[src/rtl/uart_pio.sv]
// Memory-mapped UART at $FB20-$FB23: 4-deep TX/RX FIFOs, programmable bit divisor,
// level interrupt. Bus actions fire once on the rising edge of the registered strobe.
module uart_pio #(
  parameter int unsigned FIFO_DEPTH = 4,
  parameter logic [7:0]  DIV_RESET  = 8'd233
) (
  input  logic       clk,
  input  logic       rst,
  input  logic [1:0] rs,
  input  logic       en,
  input  logic       wren,
  input  logic       rden,
  input  logic [7:0] data_in,
  output logic [7:0] data_out,
  output logic       txd,
  input  logic       rxd,
  output logic       interrupt
);
  localparam int unsigned AW = $clog2(FIFO_DEPTH);

  typedef enum logic [1:0] {TX_IDLE, TX_START, TX_DATA, TX_STOP} tx_state_t;
  typedef enum logic [1:0] {RX_IDLE, RX_START, RX_DATA, RX_STOP} rx_state_t;

  tx_state_t  tx_state;
  rx_state_t  rx_state;
  logic       acc_wr, acc_wr_d, acc_rd, acc_rd_d, wr_fire, rd_fire;
  logic [1:0] rs_q;
  logic [7:0] din_q, div;
  logic       rx_ie, tx_ie, tx_ovf, rx_ovr, rx_ferr;
  logic [7:0] tx_mem [FIFO_DEPTH];
  logic [7:0] rx_mem [FIFO_DEPTH];
  logic [AW:0] tx_wp, tx_rp, rx_wp, rx_rp;
  logic       tx_empty, tx_full, rx_empty, rx_full;
  logic       tx_push, tx_pop, tx_ovf_set, rx_push, rx_pop, rx_ovr_set, rx_ferr_set, stat_clr;
  logic [7:0] tx_tmr, tx_shift, rx_tmr, rx_shift;
  logic [2:0] tx_cnt, rx_cnt;
  logic       tx_busy, rx_s1, rx_s2, rx_prev;

  assign tx_empty = (tx_wp == tx_rp);
  assign tx_full  = (tx_wp[AW] != tx_rp[AW]) && (tx_wp[AW-1:0] == tx_rp[AW-1:0]);
  assign rx_empty = (rx_wp == rx_rp);
  assign rx_full  = (rx_wp[AW] != rx_rp[AW]) && (rx_wp[AW-1:0] == rx_rp[AW-1:0]);
  assign tx_busy  = (tx_state != TX_IDLE);
  assign wr_fire  = acc_wr & ~acc_wr_d;
  assign rd_fire  = acc_rd & ~acc_rd_d;

  always_comb begin
    tx_pop      = ((tx_state == TX_IDLE) || (tx_state == TX_STOP && tx_tmr == '0)) && !tx_empty;
    tx_push     = wr_fire && (rs_q == 2'd0) && (!tx_full || tx_pop);
    tx_ovf_set  = wr_fire && (rs_q == 2'd0) && tx_full && !tx_pop;
    rx_pop      = rd_fire && (rs_q == 2'd0) && !rx_empty;
    stat_clr    = rd_fire && (rs_q == 2'd1);
    rx_push     = (rx_state == RX_STOP) && (rx_tmr == '0) && rx_s2 && (!rx_full || rx_pop);
    rx_ovr_set  = (rx_state == RX_STOP) && (rx_tmr == '0) && rx_s2 && rx_full && !rx_pop;
    rx_ferr_set = (rx_state == RX_STOP) && (rx_tmr == '0) && !rx_s2;
  end

  always_comb begin
    data_out = '0;
    if (en && rden) begin
      case (rs)
        2'd0:    data_out = rx_empty ? 8'h00 : rx_mem[rx_rp[AW-1:0]];
        2'd1:    data_out = {2'b00, tx_busy, rx_ferr, rx_ovr, ~rx_empty, tx_empty, tx_full};
        2'd2:    data_out = div;
        default: data_out = {6'b0, tx_ie, rx_ie};
      endcase
    end
  end

  // rs/data are captured with the strobe so the delayed fire still sees the first-cycle values
  always_ff @(posedge clk) begin
    if (rst) begin
      acc_wr <= 1'b0; acc_wr_d <= 1'b0; acc_rd <= 1'b0; acc_rd_d <= 1'b0;
      rs_q <= '0; din_q <= '0; div <= DIV_RESET;
      rx_ie <= 1'b0; tx_ie <= 1'b0;
      tx_ovf <= 1'b0; rx_ovr <= 1'b0; rx_ferr <= 1'b0;
      interrupt <= 1'b0;
    end else begin
      acc_wr   <= en & wren;
      acc_wr_d <= acc_wr;
      acc_rd   <= en & rden;
      acc_rd_d <= acc_rd;
      rs_q     <= rs;
      din_q    <= data_in;
      if (wr_fire && rs_q == 2'd2) div <= din_q;
      if (wr_fire && rs_q == 2'd3) begin
        rx_ie <= din_q[0];
        tx_ie <= din_q[1];
      end
      tx_ovf    <= (tx_ovf & ~stat_clr) | tx_ovf_set;
      rx_ovr    <= (rx_ovr & ~stat_clr) | rx_ovr_set;
      rx_ferr   <= (rx_ferr & ~stat_clr) | rx_ferr_set;
      interrupt <= (rx_ie & ~rx_empty) | (tx_ie & tx_empty & ~tx_busy);
    end
  end

  always_ff @(posedge clk) begin
    if (rst) begin
      tx_wp <= '0; tx_rp <= '0; rx_wp <= '0; rx_rp <= '0;
    end else begin
      if (tx_push) begin
        tx_mem[tx_wp[AW-1:0]] <= din_q;
        tx_wp <= tx_wp + 1'b1;
      end
      if (tx_pop) tx_rp <= tx_rp + 1'b1;
      if (rx_push) begin
        rx_mem[rx_wp[AW-1:0]] <= rx_shift;
        rx_wp <= rx_wp + 1'b1;
      end
      if (rx_pop) rx_rp <= rx_rp + 1'b1;
    end
  end

  always_ff @(posedge clk) begin
    if (rst) begin
      tx_state <= TX_IDLE; txd <= 1'b1; tx_tmr <= '0; tx_cnt <= '0; tx_shift <= '0;
    end else begin
      case (tx_state)
        TX_IDLE: if (tx_pop) begin
          tx_shift <= tx_mem[tx_rp[AW-1:0]]; tx_cnt <= '0; tx_tmr <= div;
          txd <= 1'b0; tx_state <= TX_START;
        end
        TX_START: if (tx_tmr == '0) begin
          tx_tmr <= div; txd <= tx_shift[0]; tx_state <= TX_DATA;
        end else tx_tmr <= tx_tmr - 8'd1;
        TX_DATA: if (tx_tmr == '0) begin
          tx_tmr <= div;
          if (tx_cnt == 3'd7) begin
            txd <= 1'b1; tx_state <= TX_STOP;
          end else begin
            txd <= tx_shift[1]; tx_shift <= tx_shift >> 1; tx_cnt <= tx_cnt + 3'd1;
          end
        end else tx_tmr <= tx_tmr - 8'd1;
        TX_STOP: if (tx_tmr == '0) begin
          if (tx_pop) begin
            tx_shift <= tx_mem[tx_rp[AW-1:0]]; tx_cnt <= '0; tx_tmr <= div;
            txd <= 1'b0; tx_state <= TX_START;
          end else tx_state <= TX_IDLE;
        end else tx_tmr <= tx_tmr - 8'd1;
        default: tx_state <= TX_IDLE;
      endcase
    end
  end

  always_ff @(posedge clk) begin
    if (rst) begin
      rx_state <= RX_IDLE; rx_tmr <= '0; rx_cnt <= '0; rx_shift <= '0;
      rx_s1 <= 1'b1; rx_s2 <= 1'b1; rx_prev <= 1'b1;
    end else begin
      rx_s1   <= rxd;
      rx_s2   <= rx_s1;
      rx_prev <= rx_s2;
      case (rx_state)
        RX_IDLE: if (rx_prev && !rx_s2) begin
          rx_tmr <= div >> 1; rx_state <= RX_START;
        end
        RX_START: if (rx_tmr == '0) begin
          rx_tmr <= div; rx_cnt <= '0;
          rx_state <= rx_s2 ? RX_IDLE : RX_DATA;
        end else rx_tmr <= rx_tmr - 8'd1;
        RX_DATA: if (rx_tmr == '0) begin
          rx_tmr <= div; rx_shift <= {rx_s2, rx_shift[7:1]};
          if (rx_cnt == 3'd7) rx_state <= RX_STOP;
          else rx_cnt <= rx_cnt + 3'd1;
        end else rx_tmr <= rx_tmr - 8'd1;
        RX_STOP: if (rx_tmr == '0) rx_state <= RX_IDLE;
          else rx_tmr <= rx_tmr - 8'd1;
        default: rx_state <= RX_IDLE;
      endcase
    end
  end
endmodule
[config.mk]
export PLATFORM = ihp-sg13g2
export DESIGN_NAME = uart_pio
export DESIGN_NICKNAME = d
export VERILOG_FILES = /design/src/rtl/uart_pio.sv
export SDC_FILE = /design/constraint.sdc
export NUM_CORES = 1
export LEC_CHECK = 0
export ABC_AREA = 1
export BUFFER_PORTS_ARGS = -buffer_cell sg13g2_buf_1
export CORE_MARGIN = 20
export CORE_UTILIZATION = 60
export DETAILED_ROUTE_END_ITERATION = 8
export GPL_TIMING_DRIVEN = 0
export PLACE_DENSITY = 0.8
export SLEW_MARGIN = 5
export SYNTH_ARGS = -nofsm -noshare
export SYNTH_HDL_FRONTEND = slang
export SYNTH_SLANG_ARGS = --single-unit
[constraint.sdc]
create_clock -name clk -period 2 [get_ports clk]
set_input_delay 0 -clock clk [delete_from_list [all_inputs] [get_ports clk]]
set_output_delay 0 -clock clk [all_outputs]
set_load 0.01 [all_outputs]
Yosys cells after proc, flatten, opt, wreduce, memory -nomap -nowiden
Memory sizes are Yosys's and may differ from the RTL's. A register that Yosys moved wholly into a read port is not among the register bits.
Cells that the tools add are included.

storage, ports and cells
  register bits after elaboration = 85
  memory bits (writable) = 64
  memories kept = 2

memory list
  name    depth  bits a word  rd ports  clocked after Yosys merged registers in  wr ports  RTL line  source
  rx_mem  4      8            1         1                                        1         31        logic [7:0] rx_mem [FIFO_DEPTH];
  tx_mem  4      8            1         1                                        1         30        logic [7:0] tx_mem [FIFO_DEPTH];

operators by class
  $add $sub $neg = 8
  equal/unequal tests = 32
  mux-type cells = 55
  bitwise logic cells = 17
  reductions and logical operators = 46

operators with widths
  kind                                                 number
  2-to-1 mux 8 bit                                     12
  case mux 8 bit (3 select lines)                      4
  2-to-1 mux 2 bit                                     15
  != test 2 bit, second input constant                 11
  2-to-1 mux 3 bit                                     7
  logical AND 1 bit                                    19
  adder 3 x 1 -> 3 bit, second input constant          6
  zero test 8 bit                                      2
  case mux 2 bit (4 select lines)                      2
  subtractor 8 x 1 -> 8 bit, second input constant     2
  equality test 2 bit, second input constant           7
  2-to-1 mux 1 bit                                     12
  AND reduction 5 bit                                  2
  AND 1 bit                                            9
  case mux 3 bit (3 select lines)                      1
  equality test 2 x 1 -> 1 bit, second input constant  4
  zero test 2 bit                                      4
  AND reduction 4 bit                                  2
  equality test 3 bit                                  2
  equality test 3 bit, second input constant           2
  zero test 1 bit                                      6
  case mux 3 bit (2 select lines)                      1
  NOT 1 bit                                            5
  equality test 2 bit                                  2
  10 further kinds                                     19

Logic depth before layout (Yosys ltp)
Gate-level depths: netlist of the first run.

  depth in word-level cells = 9
  mapped depth = 14
  depth with buffers taken out = 12

Worst setup path before layout of the first run
Ideal clock, no wire load.

  kind = register -> register
  start = register rx_tmr[1]
  end = memory rx_mem[0][0]
  arrival time = 1342 ps
  data required time = 1881 ps
  path slack = 539 ps
  stages on the path, launching flop included = 15
  path buffers = 3
  cell sequence = dfrbpq_1 -> nor3_2 -> nand2_1 -> nor2_2 -> nand2_2 -> nor2_2 -> nand2_1 -> nor2_2 -> nand3_1 -> buf_4 -> nor2_2 -> buf_8 -> buf_8 -> nand3_1 -> nand2_1

between the ends
  cells in the longest elaborated chain, start to end = 7

ends and longest elaborated chain
  item                                    RTL line  source
  start, declared                         35        logic [7:0] tx_tmr, tx_shift, rx_tmr, rx_shift;
  start signal, assigned                  160       end else rx_tmr <= rx_tmr - 8'd1;
  start signal, assigned                  162       rx_tmr <= div; rx_shift <= {rx_s2, rx_shift[7:1]};
  start signal, assigned                  165       end else rx_tmr <= rx_tmr - 8'd1;
  zero test 8 bit                         53        rx_push = (rx_state == RX_STOP) && (rx_tmr == '0) && rx_s2 && (!rx_full || rx_pop);
  logical AND 1 bit (3 in series)         53
  2-to-1 mux 1 bit                        106       if (rx_push) begin
  2-to-1 mux 1 bit                        98        if (rst) begin
  2-to-1 mux 1 bit (implied by the code)  107       rx_mem[rx_wp[AW-1:0]] <= rx_shift;
  end, declared                           31

Every way passes these cells.

Worst setup path in the final report of the first run
  start = register rx_tmr[1]
  end = memory rx_mem[1][2]

The elaborated chain is that of the path after synthesis.

==> qor.yml, run 1 <==
status:
  status: "finished, violations left"
  failed_checks: "max-fanout violations"
layout:
  layout_common_cells: "nand2_1, dfrbpq_1, tiehi"
  syn_to_final_growth_pct: 24.15
  nets: 1284
  antenna_cells: 0
  final_common_cell: "nand2_1"
  fin_cells: 1273
  fill_cells: 1021
  drive_above_1_share_pct: 7.934
detailed_routing:
  wl_metal4_um: 1286
  wl_um: 28780
  maxUsedRoutingLayer: "Metal5"
  drt-pass1-iter-count: 6
  antenna_left: 0
  vias: 7171
  wl_metal3_um: 13040
  metal2Wirelength_um: 14370
  drt_iter0_drc: 553
  avgRoutedWirePerCell_um: 22.60
  drcViolationCount: 0
  drt-vias-per-instance: 5.633
worst_setup_path:
  slowest_stage: "dfrbpq_1"
  crit_required_ns: 2.25
  worstPathArrival_ns: 2.10
  cp_common_cell: "nor2_2"
  crit_fanout: 8
  cp_cell_sequence: "nor3_2 -> nand2_2 -> nor2_2 -> nand2_2 -> nor2_2 -> nand2_2 -> nor2_2 -> nand3_1 -> buf_4 -> nor2_2 -> buf_8 -> buf_4 -> buf_8 -> buf_4 -> nand3_1 -> nand2_1"
  critPathKind: "reg -> reg"
  start_kind: "register"
  endpoint_kind: "register"
  critical_path.max_stage_delay_ns: 0.20
synthesis:
  synthCells: 973
  syn_area_per_cell_um2: 14.79
  ys.flop_type: "dfrbpq_1"
  yosysWarnings: 1
  ys_ff_latch: 153
  syn-cell-area_mm2: 0.01439
  synth_cell_types: 29
  yosysSeqAreaShare_pct: 52.09
place:
  dp.cells: 1194
  place.gp.congestion: 0.5072
  hpwl_um: 20840
  place_ws_ns: -0.1805
  port_buffers: 25
power_and_ir_drop:
  p_per_area_mw_per_mm2: 542.6
  p_leak_nw: 452.2
  irDropWorstVdd_mv: 16.12
timing:
  fin_skew_ns: 0.006549
  min_period_ns: 1.853
  hold_slack_ns: 0.1114
  tightest_slew_ns: 0.3442
  setup_slack_ns: 0.1466
  relSlewSlack_pct: 86.27
  slew_viol_final: 0
  setup_viol: 0
  drv_fanout: 1
  fmax_mhz: 539.5
  fin_crit_sh_pct: 92.67
  hold_viol: 0
global_route:
  grt_start_max_net_pins: 17
  grtUsageTotal_pct: 10.27
  antenna_found_initial: 0
  grt_pass1_wl_um: 45440
  first_global_vias: 7103
  grt_overflow: 0
die:
  ioPinCount: 26
  die_width_um: 194.9
  tap_cells: 0
  dieArea_mm2: 0.03797
  initial_core_util_pct: 61.58
  std_cell_rows: 40
  fp.dieH_um: 194.9
  coreArea_mm2: 0.02337
cts:
  insertion_delay_ns: 0.37
  cts_buffers: 49
  cts.sinks: 153
  clk_pin_slew_ns: 0.03
  cts_tree: "built"
  htreeDepth: 5
  cts.path.max_buffers: 3
  cts-root-buf: "buf_8"
hold_path:
  hold_class: "in -> reg"
flow_run:
  drv_cap: 0
[timing repair]
item,in CTS,in global routing
hold buffers,14,0
endpoints found under the setup margin,47,57
gates resized for setup,3,10
pin swaps,2,4
endpoints found under the hold margin,16,0
setup buffers,2,7
[synthesized netlist by cell type, types with 2 or more instances]
library cell | count | area, um2
buf_1 | 35 | 254.0
a221oi_1 | 6 | 87.09
xor2_1 | 2 | 29.03
nand3_1 | 54 | 489.9
nor3_2 | 4 | 65.32
nor4_1 | 3 | 32.66
nand2_2 | 8 | 87.09
a22oi_1 | 9 | 97.64
inv_1 | 101 | 549.8
xnor2_1 | 9 | 130.6
nand4_1 | 36 | 391.9
nor2_1 | 70 | 508.0
o21ai_1 | 51 | 462.7
buf_4 | 5 | 72.58
a21o_1 | 11 | 139.7
nand2_1 | 220 | 1597
dfrbpq_1 | 153 | 7495
nor2_2 | 15 | 163.3
nor3_1 | 31 | 281.2
nand2b_1 | 17 | 154.2
nor2b_1 | 24 | 217.7
a21oi_1 | 97 | 880.0
buf_8 | 6 | 141.5
[flip-flops by register name, indices dropped and copies added, names as in the netlist, 8 cells and up, named ones only]
| register | cells |
|---|---|
| rx_mem | 32 |
| rx_tmr | 8 |
| tx_mem | 32 |
| tx_shift | 8 |
| tx_tmr | 8 |
| div | 8 |
| rx_shift | 8 |
| din_q | 8 |
[stage by stage]
step	TNS (ns)	util (%)	area [um2]	power, mW
2_1_floorplan	0	-	15490	5.750
3_3_place_gp	0	67.07	15670	6.067
3_5_place_dp	-2.800	68.44	15990	6.143
4_1_cts	0	76.11	17790	9.609
5_1_grt	-0.002464	76.44	17860	10.06
6_report	0	76.44	17860	9.694
[power by group]
| part | switching, mW | total, mW | internal (mW) |
|---|---|---|---|
| sequential | 0.142 | 4.65 | 4.51 |
| clock | 1.06 | 3.44 | 2.38 |
| combinational | 1.02 | 1.60 | 0.585 |
[worst paths after layout]
| path | start | to | slack, ns | cells past startpoint |
|---|---|---|---|---|
| min reg2reg | rx_s1$_SDFF_PP1_ | rx_s2$_SDFF_PP1_ | 0.28 | 1 |
| max | rx_tmr[1]$_SDFFE_PP0P_ | rx_mem[1][2]$_DFFE_PP_ | 0.15 | 16 |
| max reg2reg | rx_tmr[1]$_SDFFE_PP0P_ | rx_mem[1][2]$_DFFE_PP_ | 0.15 | 16 |
| min | rden | acc_rd$_SDFF_PP0_ | 0.11 | 4 |
[critical path, delay by kind of cell (launching register included)]
kind	cells	cell delay (ns)
buffers and inverters	5	0.53
DFF	1	0.20
and+or+nand+nor	11	1.00
[layer usage]
metal | GRT usage, % | vias to the layer above
Metal1 | - | 3763
Metal2 | 25.45 | 3178
Metal3 | 16.62 | 223
Metal4 | 0 | 7
Metal5 | 0 | -
[cell families after synthesis]
family | after synthesis | synth area share [%]
xor gates and xnor gates | 11 | 1.110
AOI/OAI and AO/OA | 174 | 11.59
buffers and inverters | 149 | 7.212
other | 1 | 0.05044
and+or+nand+nor | 485 | 27.95
DFF | 153 | 52.09
[area by class of cell]
type | count | area, um2 | share of cell area, %
Multi-Input combinational cell | 670 | 5857 | 32.78
Clock buffer | 49 | 1504 | 8.420
Buffer | 47 | 477.2 | 2.671
Sequential cell | 153 | 7495 | 41.96
Inverter | 102 | 564.3 | 3.159
Timing Repair Buffer | 92 | 818.3 | 4.581
Tie cell | 153 | 1110 | 6.216
Clock inverter | 7 | 38.10 | 0.2133
Power figures use the tool's default switching activity.
==> run 2, diff against run 1 <==
CAP_MARGIN = 20   (was not set)
MAX_ROUTING_LAYER = Metal4   (was not set)
==> qor.yml, run 2 (synthesis results as in run 1) <==
power_and_ir_drop:
  fin_total_pwr_mw: 9.690
  irDropWorstVdd_mv: 16.16
  p_per_area_mw_per_mm2: 542.6
  p_leak_nw: 452.5
die:
  dieArea_mm2: 0.03797
  die_width_um: 194.9
  coreArea_mm2: 0.02337
  initial_core_util_pct: 61.58
  tap_cells: 0
  ioPinCount: 26
  std_cell_rows: 40
  fp.dieH_um: 194.9
cts:
  clk_pin_slew_ns: 0.03
  cts_tree: "built"
  cts.sinks: 153
  htreeDepth: 5
  cts.path.max_buffers: 3
  insertion_delay_ns: 0.37
  cts-root-buf: "buf_8"
  cts_buffers: 49
hold_path:
  hold_start: "rden"
  hold_class: "in -> reg"
  worstHoldPathCells: 4
  worstHoldEndpoint: "acc_rd$_SDFF_PP0_"
detailed_routing:
  drcViolationCount: 0
  drt_iter0_drc: 531
  vias: 7150
  drt-pass1-iter-count: 5
  antenna_left: 0
  avgRoutedWirePerCell_um: 22.65
  drt-vias-per-instance: 5.621
  wl_um: 28810
worst_setup_path:
  r2r-end: "rx_mem[1][2]$_DFFE_PP_"
  crit_required_ns: 2.25
  endpoint_kind: "register"
  critPathKind: "in -> reg"
  worstPathArrival_ns: 2.11
  slowest_stage: "dlygate4sd3_1"
  cp_num_buf_inv: 10
  cp_common_cell: "buf_1"
  cp_cell_sequence: "dlygate4sd3_1 -> buf_1 -> buf_8 -> buf_1 -> inv_2 -> buf_1 -> buf_1 -> buf_1 -> buf_1 -> and3_1 -> dlygate4sd3_1"
  start_kind: "primary input"
  path_delay_family: "buffers and inverters"
  crit_fanout: 8
  crit-reg2reg-launch: "rx_tmr[1]$_SDFFE_PP0P_"
  reg2reg_slack_ns: 0.16
  rr_worst_depth: 16
  critical_path.max_stage_delay_ns: 0.36
layout:
  nets: 1283
  fill_cells: 1022
  antenna_cells: 0
  layout_common_cells: "nand2_1, dfrbpq_1, tiehi"
  syn_to_final_growth_pct: 24.10
  final_common_cell: "nand2_1"
  drive_above_1_share_pct: 7.940
global_route:
  antenna_found_initial: 0
  grtUsageTotal_pct: 14.29
  grt_pass1_wl_um: 45580
  first_global_vias: 7162
  grt_overflow: 0
  grt_start_max_net_pins: 17
timing:
  setup_viol: 0
  slew_viol_final: 0
  fmax_mhz: 539.2
  fin_crit_sh_pct: 92.73
  hold_slack_ns: 0.1275
  setup_slack_ns: 0.1455
  drv_fanout: 1
  relSlewSlack_pct: 86.55
  tightest_slew_ns: 0.3373
  rsz0062_at_grt: "no"
  fin_skew_ns: 0.007870
  min_period_ns: 1.855
  hold_viol: 0
  tns_ns: 0
place:
  place.gp.congestion: 0.6276
  hpwl_um: 20840
  port_buffers: 25
  place_ws_ns: -0.1805
status:
  failed_checks: "max-fanout violations"
  status: "finished, violations left"
flow_run:
  drv_cap: 0
## run 2: cell types whose count changed in the layout (fill, tap and decap cells not counted), sizes merged
cell	before	now
buf	174	173
## run 2: per-layer routing
metal | wire length (um) | part of all wire, % | GRT usage (%)
Metal3 | 13210 | 46 | 16.57
Metal4 | 1148 | 4.0 | 0.09304
Metal5 | 0 | 0 | -
Metal2 | 14450 | 50 | 25.52
## run 2: final cells by class
| type | instances | area (um2) | share of cell area, % |
|---|---|---|---|
| plain buffers | 47 | 477.2 | 2.672 |
| clock buffers | 49 | 1504 | 8.423 |
| clock inverters | 7 | 38.10 | 0.2134 |
| inverters | 102 | 564.3 | 3.160 |
| multi-input cells | 670 | 5857 | 32.80 |
| flip-flops and latches | 153 | 7495 | 41.97 |
| tie cells | 153 | 1110 | 6.218 |
| repair buffers | 91 | 811.0 | 4.542 |
## run 2: where the power goes
group | internal, mW | switching [mW]
Combinational | 0.580 | 1.02
Clock | 2.38 | 1.06
Sequential | 4.51 | 0.144
## run 2: what timing repair did
action	CTS	global route
gates cloned	0	0
resized for setup	3	10
setup buffers	2	6
pin swaps	2	5
setup endpoints to repair	47	57
endpoints found under the hold margin	16	0
hold buffers	14	0
## run 2: worst max-delay path by stage
stage | from | endpoint | slack (ns) | cells after the start
after CTS | rx_tmr[1]$_SDFFE_PP0P_ | rx_mem[1][2]$_DFFE_PP_ | 0.002 | 16
after detailed placement | rx_tmr[1]$_SDFFE_PP0P_ | rx_mem[2][6]$_DFFE_PP_ | -0.18 | 16
final | rst | acc_wr$_SDFF_PP0_ | 0.15 | 11
after floorplan | rx_tmr[1]$_SDFFE_PP0P_ | rx_mem[0][0]$_DFFE_PP_ | 0.54 | 14
after global placement | tx_tmr[0]$_SDFF_PP0_ | tx_shift[6]$_SDFFE_PP0P_ | 0.27 | 11
after global routing | rx_tmr[1]$_SDFFE_PP0P_ | rx_mem[1][2]$_DFFE_PP_ | 0.01 | 16
## run 2: per-stage QoR
step / area, um2 / utilization [%] / cells
after floorplan: 15490 / - / 1125
after global placement: 15670 / 67.07 / 1150
after detailed placement: 15990 / 68.44 / 1194
after CTS: 17790 / 76.11 / 1266
after global routing: 17860 / 76.41 / 1272
final: 17860 / 76.41 / 1272
## run 2: worst reg2reg max path, stage delays in order (launching register included)
cell and delay (ns):
dfrbpq_1 0.20, nor3_2 0.13, nand2_2 0.11, nor2_2 0.07
nand2_2 0.09, nor2_2 0.10, nand2_2 0.09, nor2_2 0.09
nand3_1 0.09, buf_4 0.11, nor2_2 0.06, buf_8 0.09
buf_4 0.12, buf_8 0.09, buf_4 0.11, nand3_1 0.10
nand2_1 0.07
==> run 3, diff against run 2 <==
CAP_MARGIN = not set   (was 20)
GPL_ROUTABILITY_DRIVEN = 0   (was not set)
REMOVE_ABC_BUFFERS = 1   (was not set)
==> qor.yml, run 3 (synthesis results as in run 1) <==
timing:
  drv_fanout: 1
  slew_viol_final: 0
  fin_crit_sh_pct: 92.72
  setup_viol: 0
  tightest_slew_ns: 0.4787
  min_period_ns: 1.854
  hold_slack_ns: 0.07838
  rsz0062_at_grt: "no"
  hold_viol: 0
  fin_skew_ns: 0.005790
  fmax_mhz: 539.2
  relSlewSlack_pct: 80.91
  tns_ns: 0
global_route:
  grt_pass1_wl_um: 45090
  grt_overflow: 0
  first_global_vias: 7117
  grtUsagemetal3_pct: 15.80
  antenna_found_initial: 0
  grt_start_max_net_pins: 17
  grtUsageTotal_pct: 13.93
  gr-usage-metal2_pct: 24.96
  gr-max-usage-layer: "Metal2"
  metal4_usage_pct: 0.4652
hold_path:
  worstHoldPathCells: 4
  hold_class: "in -> reg"
place:
  dp.cells: 1167
  place_area_mm2: 0.01566
  hpwl_um: 20540
  port_buffers: 25
power_and_ir_drop:
  irDropWorstVdd_mv: 18.13
  p_leak_nw: 461.2
  p_per_area_mw_per_mm2: 543.7
  p_int_mw: 7.410
  pwr-share-clk_pct: 35.6
  power_frac_seq_pct: 48.5
  switching_share_pct: 22.67
  comb_power_share_pct: 15.8
  power.switching_mw: 2.172
layout:
  fin_cells: 1252
  syn_to_final_growth_pct: 22.48
  final_common_cell: "nand2_1"
  multiInputGateArea_mm2: 0.005853
  drive_above_1_share_pct: 7.588
  seqCellArea_mm2: 0.007495
  layout_common_cells: "nand2_1, dfrbpq_1, tiehi"
  antenna_cells: 0
  fill_cells: 1038
  stdcell_area_mm2: 0.01763
  nets: 1263
worst_setup_path:
  crit_fanout: 6
  critical_path.max_stage_delay_ns: 0.21
  cp_common_cell: "nor2_2"
  rr_worst_depth: 14
  worstPathArrival_ns: 2.10
  endpoint_kind: "register"
  cp_cell_sequence: "nor3_2 -> nand2_2 -> nor2_2 -> nand2_2 -> nor2_2 -> nand2_1 -> nor2_2 -> nand3_1 -> nor2_2 -> buf_2 -> nand2_2 -> buf_1 -> nand2_1 -> nand2_1"
  reg2reg_slack_ns: 0.15
  start_kind: "register"
  critPathKind: "reg -> reg"
  crit_required_ns: 2.25
  slowest_stage: "dfrbpq_1"
status:
  failed_checks: "max-fanout violations"
  status: "finished, violations left"
cts:
  cts-root-buf: "buf_8"
  cts_buffers: 49
  insertion_delay_ns: 0.37
  cts.sinks: 153
  cts_tree: "built"
  htreeDepth: 5
  cts.path.max_buffers: 3
  clk_pin_slew_ns: 0.03
detailed_routing:
  drt_iter0_drc: 502
  drt-pass1-iter-count: 5
  drt-vias-per-instance: 5.752
  vias: 7202
  avgRoutedWirePerCell_um: 22.75
  antenna_left: 0
  wl_um: 28490
  drcViolationCount: 0
die:
  tap_cells: 0
  initial_core_util_pct: 61.58
  die_width_um: 194.9
  dieArea_mm2: 0.03797
  fp.dieH_um: 194.9
  ioPinCount: 26
  coreArea_mm2: 0.02337
  std_cell_rows: 40
flow_run:
  drv_cap: 0
run 3: stage by stage:
step / setup slack [ns] / utilization (%) / total power, mW
5_1_grt: 0.02253 / 75.42 / 9.934
6_report: 0.1456 / 75.42 / 9.583
3_3_place_gp: -1.368 / 65.03 / 5.982
4_1_cts: 0.03934 / 74.69 / 9.548
3_5_place_dp: -0.04186 / 67.02 / 6.095
2_1_floorplan: 0.1042 / - / 5.675
run 3: cell type report:
class / instances / area share (%)
sequential: 153 / 42.53
tie: 153 / 6.300
timing repair buffer: 118 / 6.033
inverter: 102 / 3.181
clock buffer: 49 / 8.534
multi-input combinational: 670 / 33.21
clock inverter: 7 / 0.2162
run 3: worst max-delay path: cells and delay by family, from the launching register on:
family / cells / cell delay, ns
buffers and inverters: 2 / 0.27
AND/OR/NAND/NOR: 12 / 1.26
flip-flops: 1 / 0.21
run 3: routing by layer:
layer,wire (um),vias to the layer above
Metal1,-,3713
Metal2,14310,3215
Metal3,12570,274
Metal4,1606,0
Metal5,0,-
run 3: what timing repair did:
action | in CTS | in global routing
gates resized for setup | 0 | 10
endpoints found under the setup margin | 34 | 57
setup buffers | 3 | 12
endpoints found under the hold margin | 13 | 0
pin swaps | 2 | 3
hold buffers | 14 | 0
run 3: worst paths after layout:
kind,start,to
hold reg to reg,acc_wr$_SDFF_PP0_,acc_wr_d$_SDFF_PP0_
hold / removal,rden,acc_rd$_SDFF_PP0_
setup / recovery,rx_tmr[1]$_SDFFE_PP0P_,rx_mem[2][2]$_DFFE_PP_
setup reg to reg,rx_tmr[1]$_SDFFE_PP0P_,rx_mem[2][2]$_DFFE_PP_
run 3: power by group through the flow:
stage | registers (mW) | logic, mW | clock network [mW]
detailed placement | 4.68 | 1.41 | 0
CTS | 4.65 | 1.46 | 3.44
global route | 4.67 | 1.68 | 3.58
floorplan | 4.65 | 1.03 | 0
global placement | 4.69 | 1.29 | 0
finish | 4.65 | 1.52 | 3.42
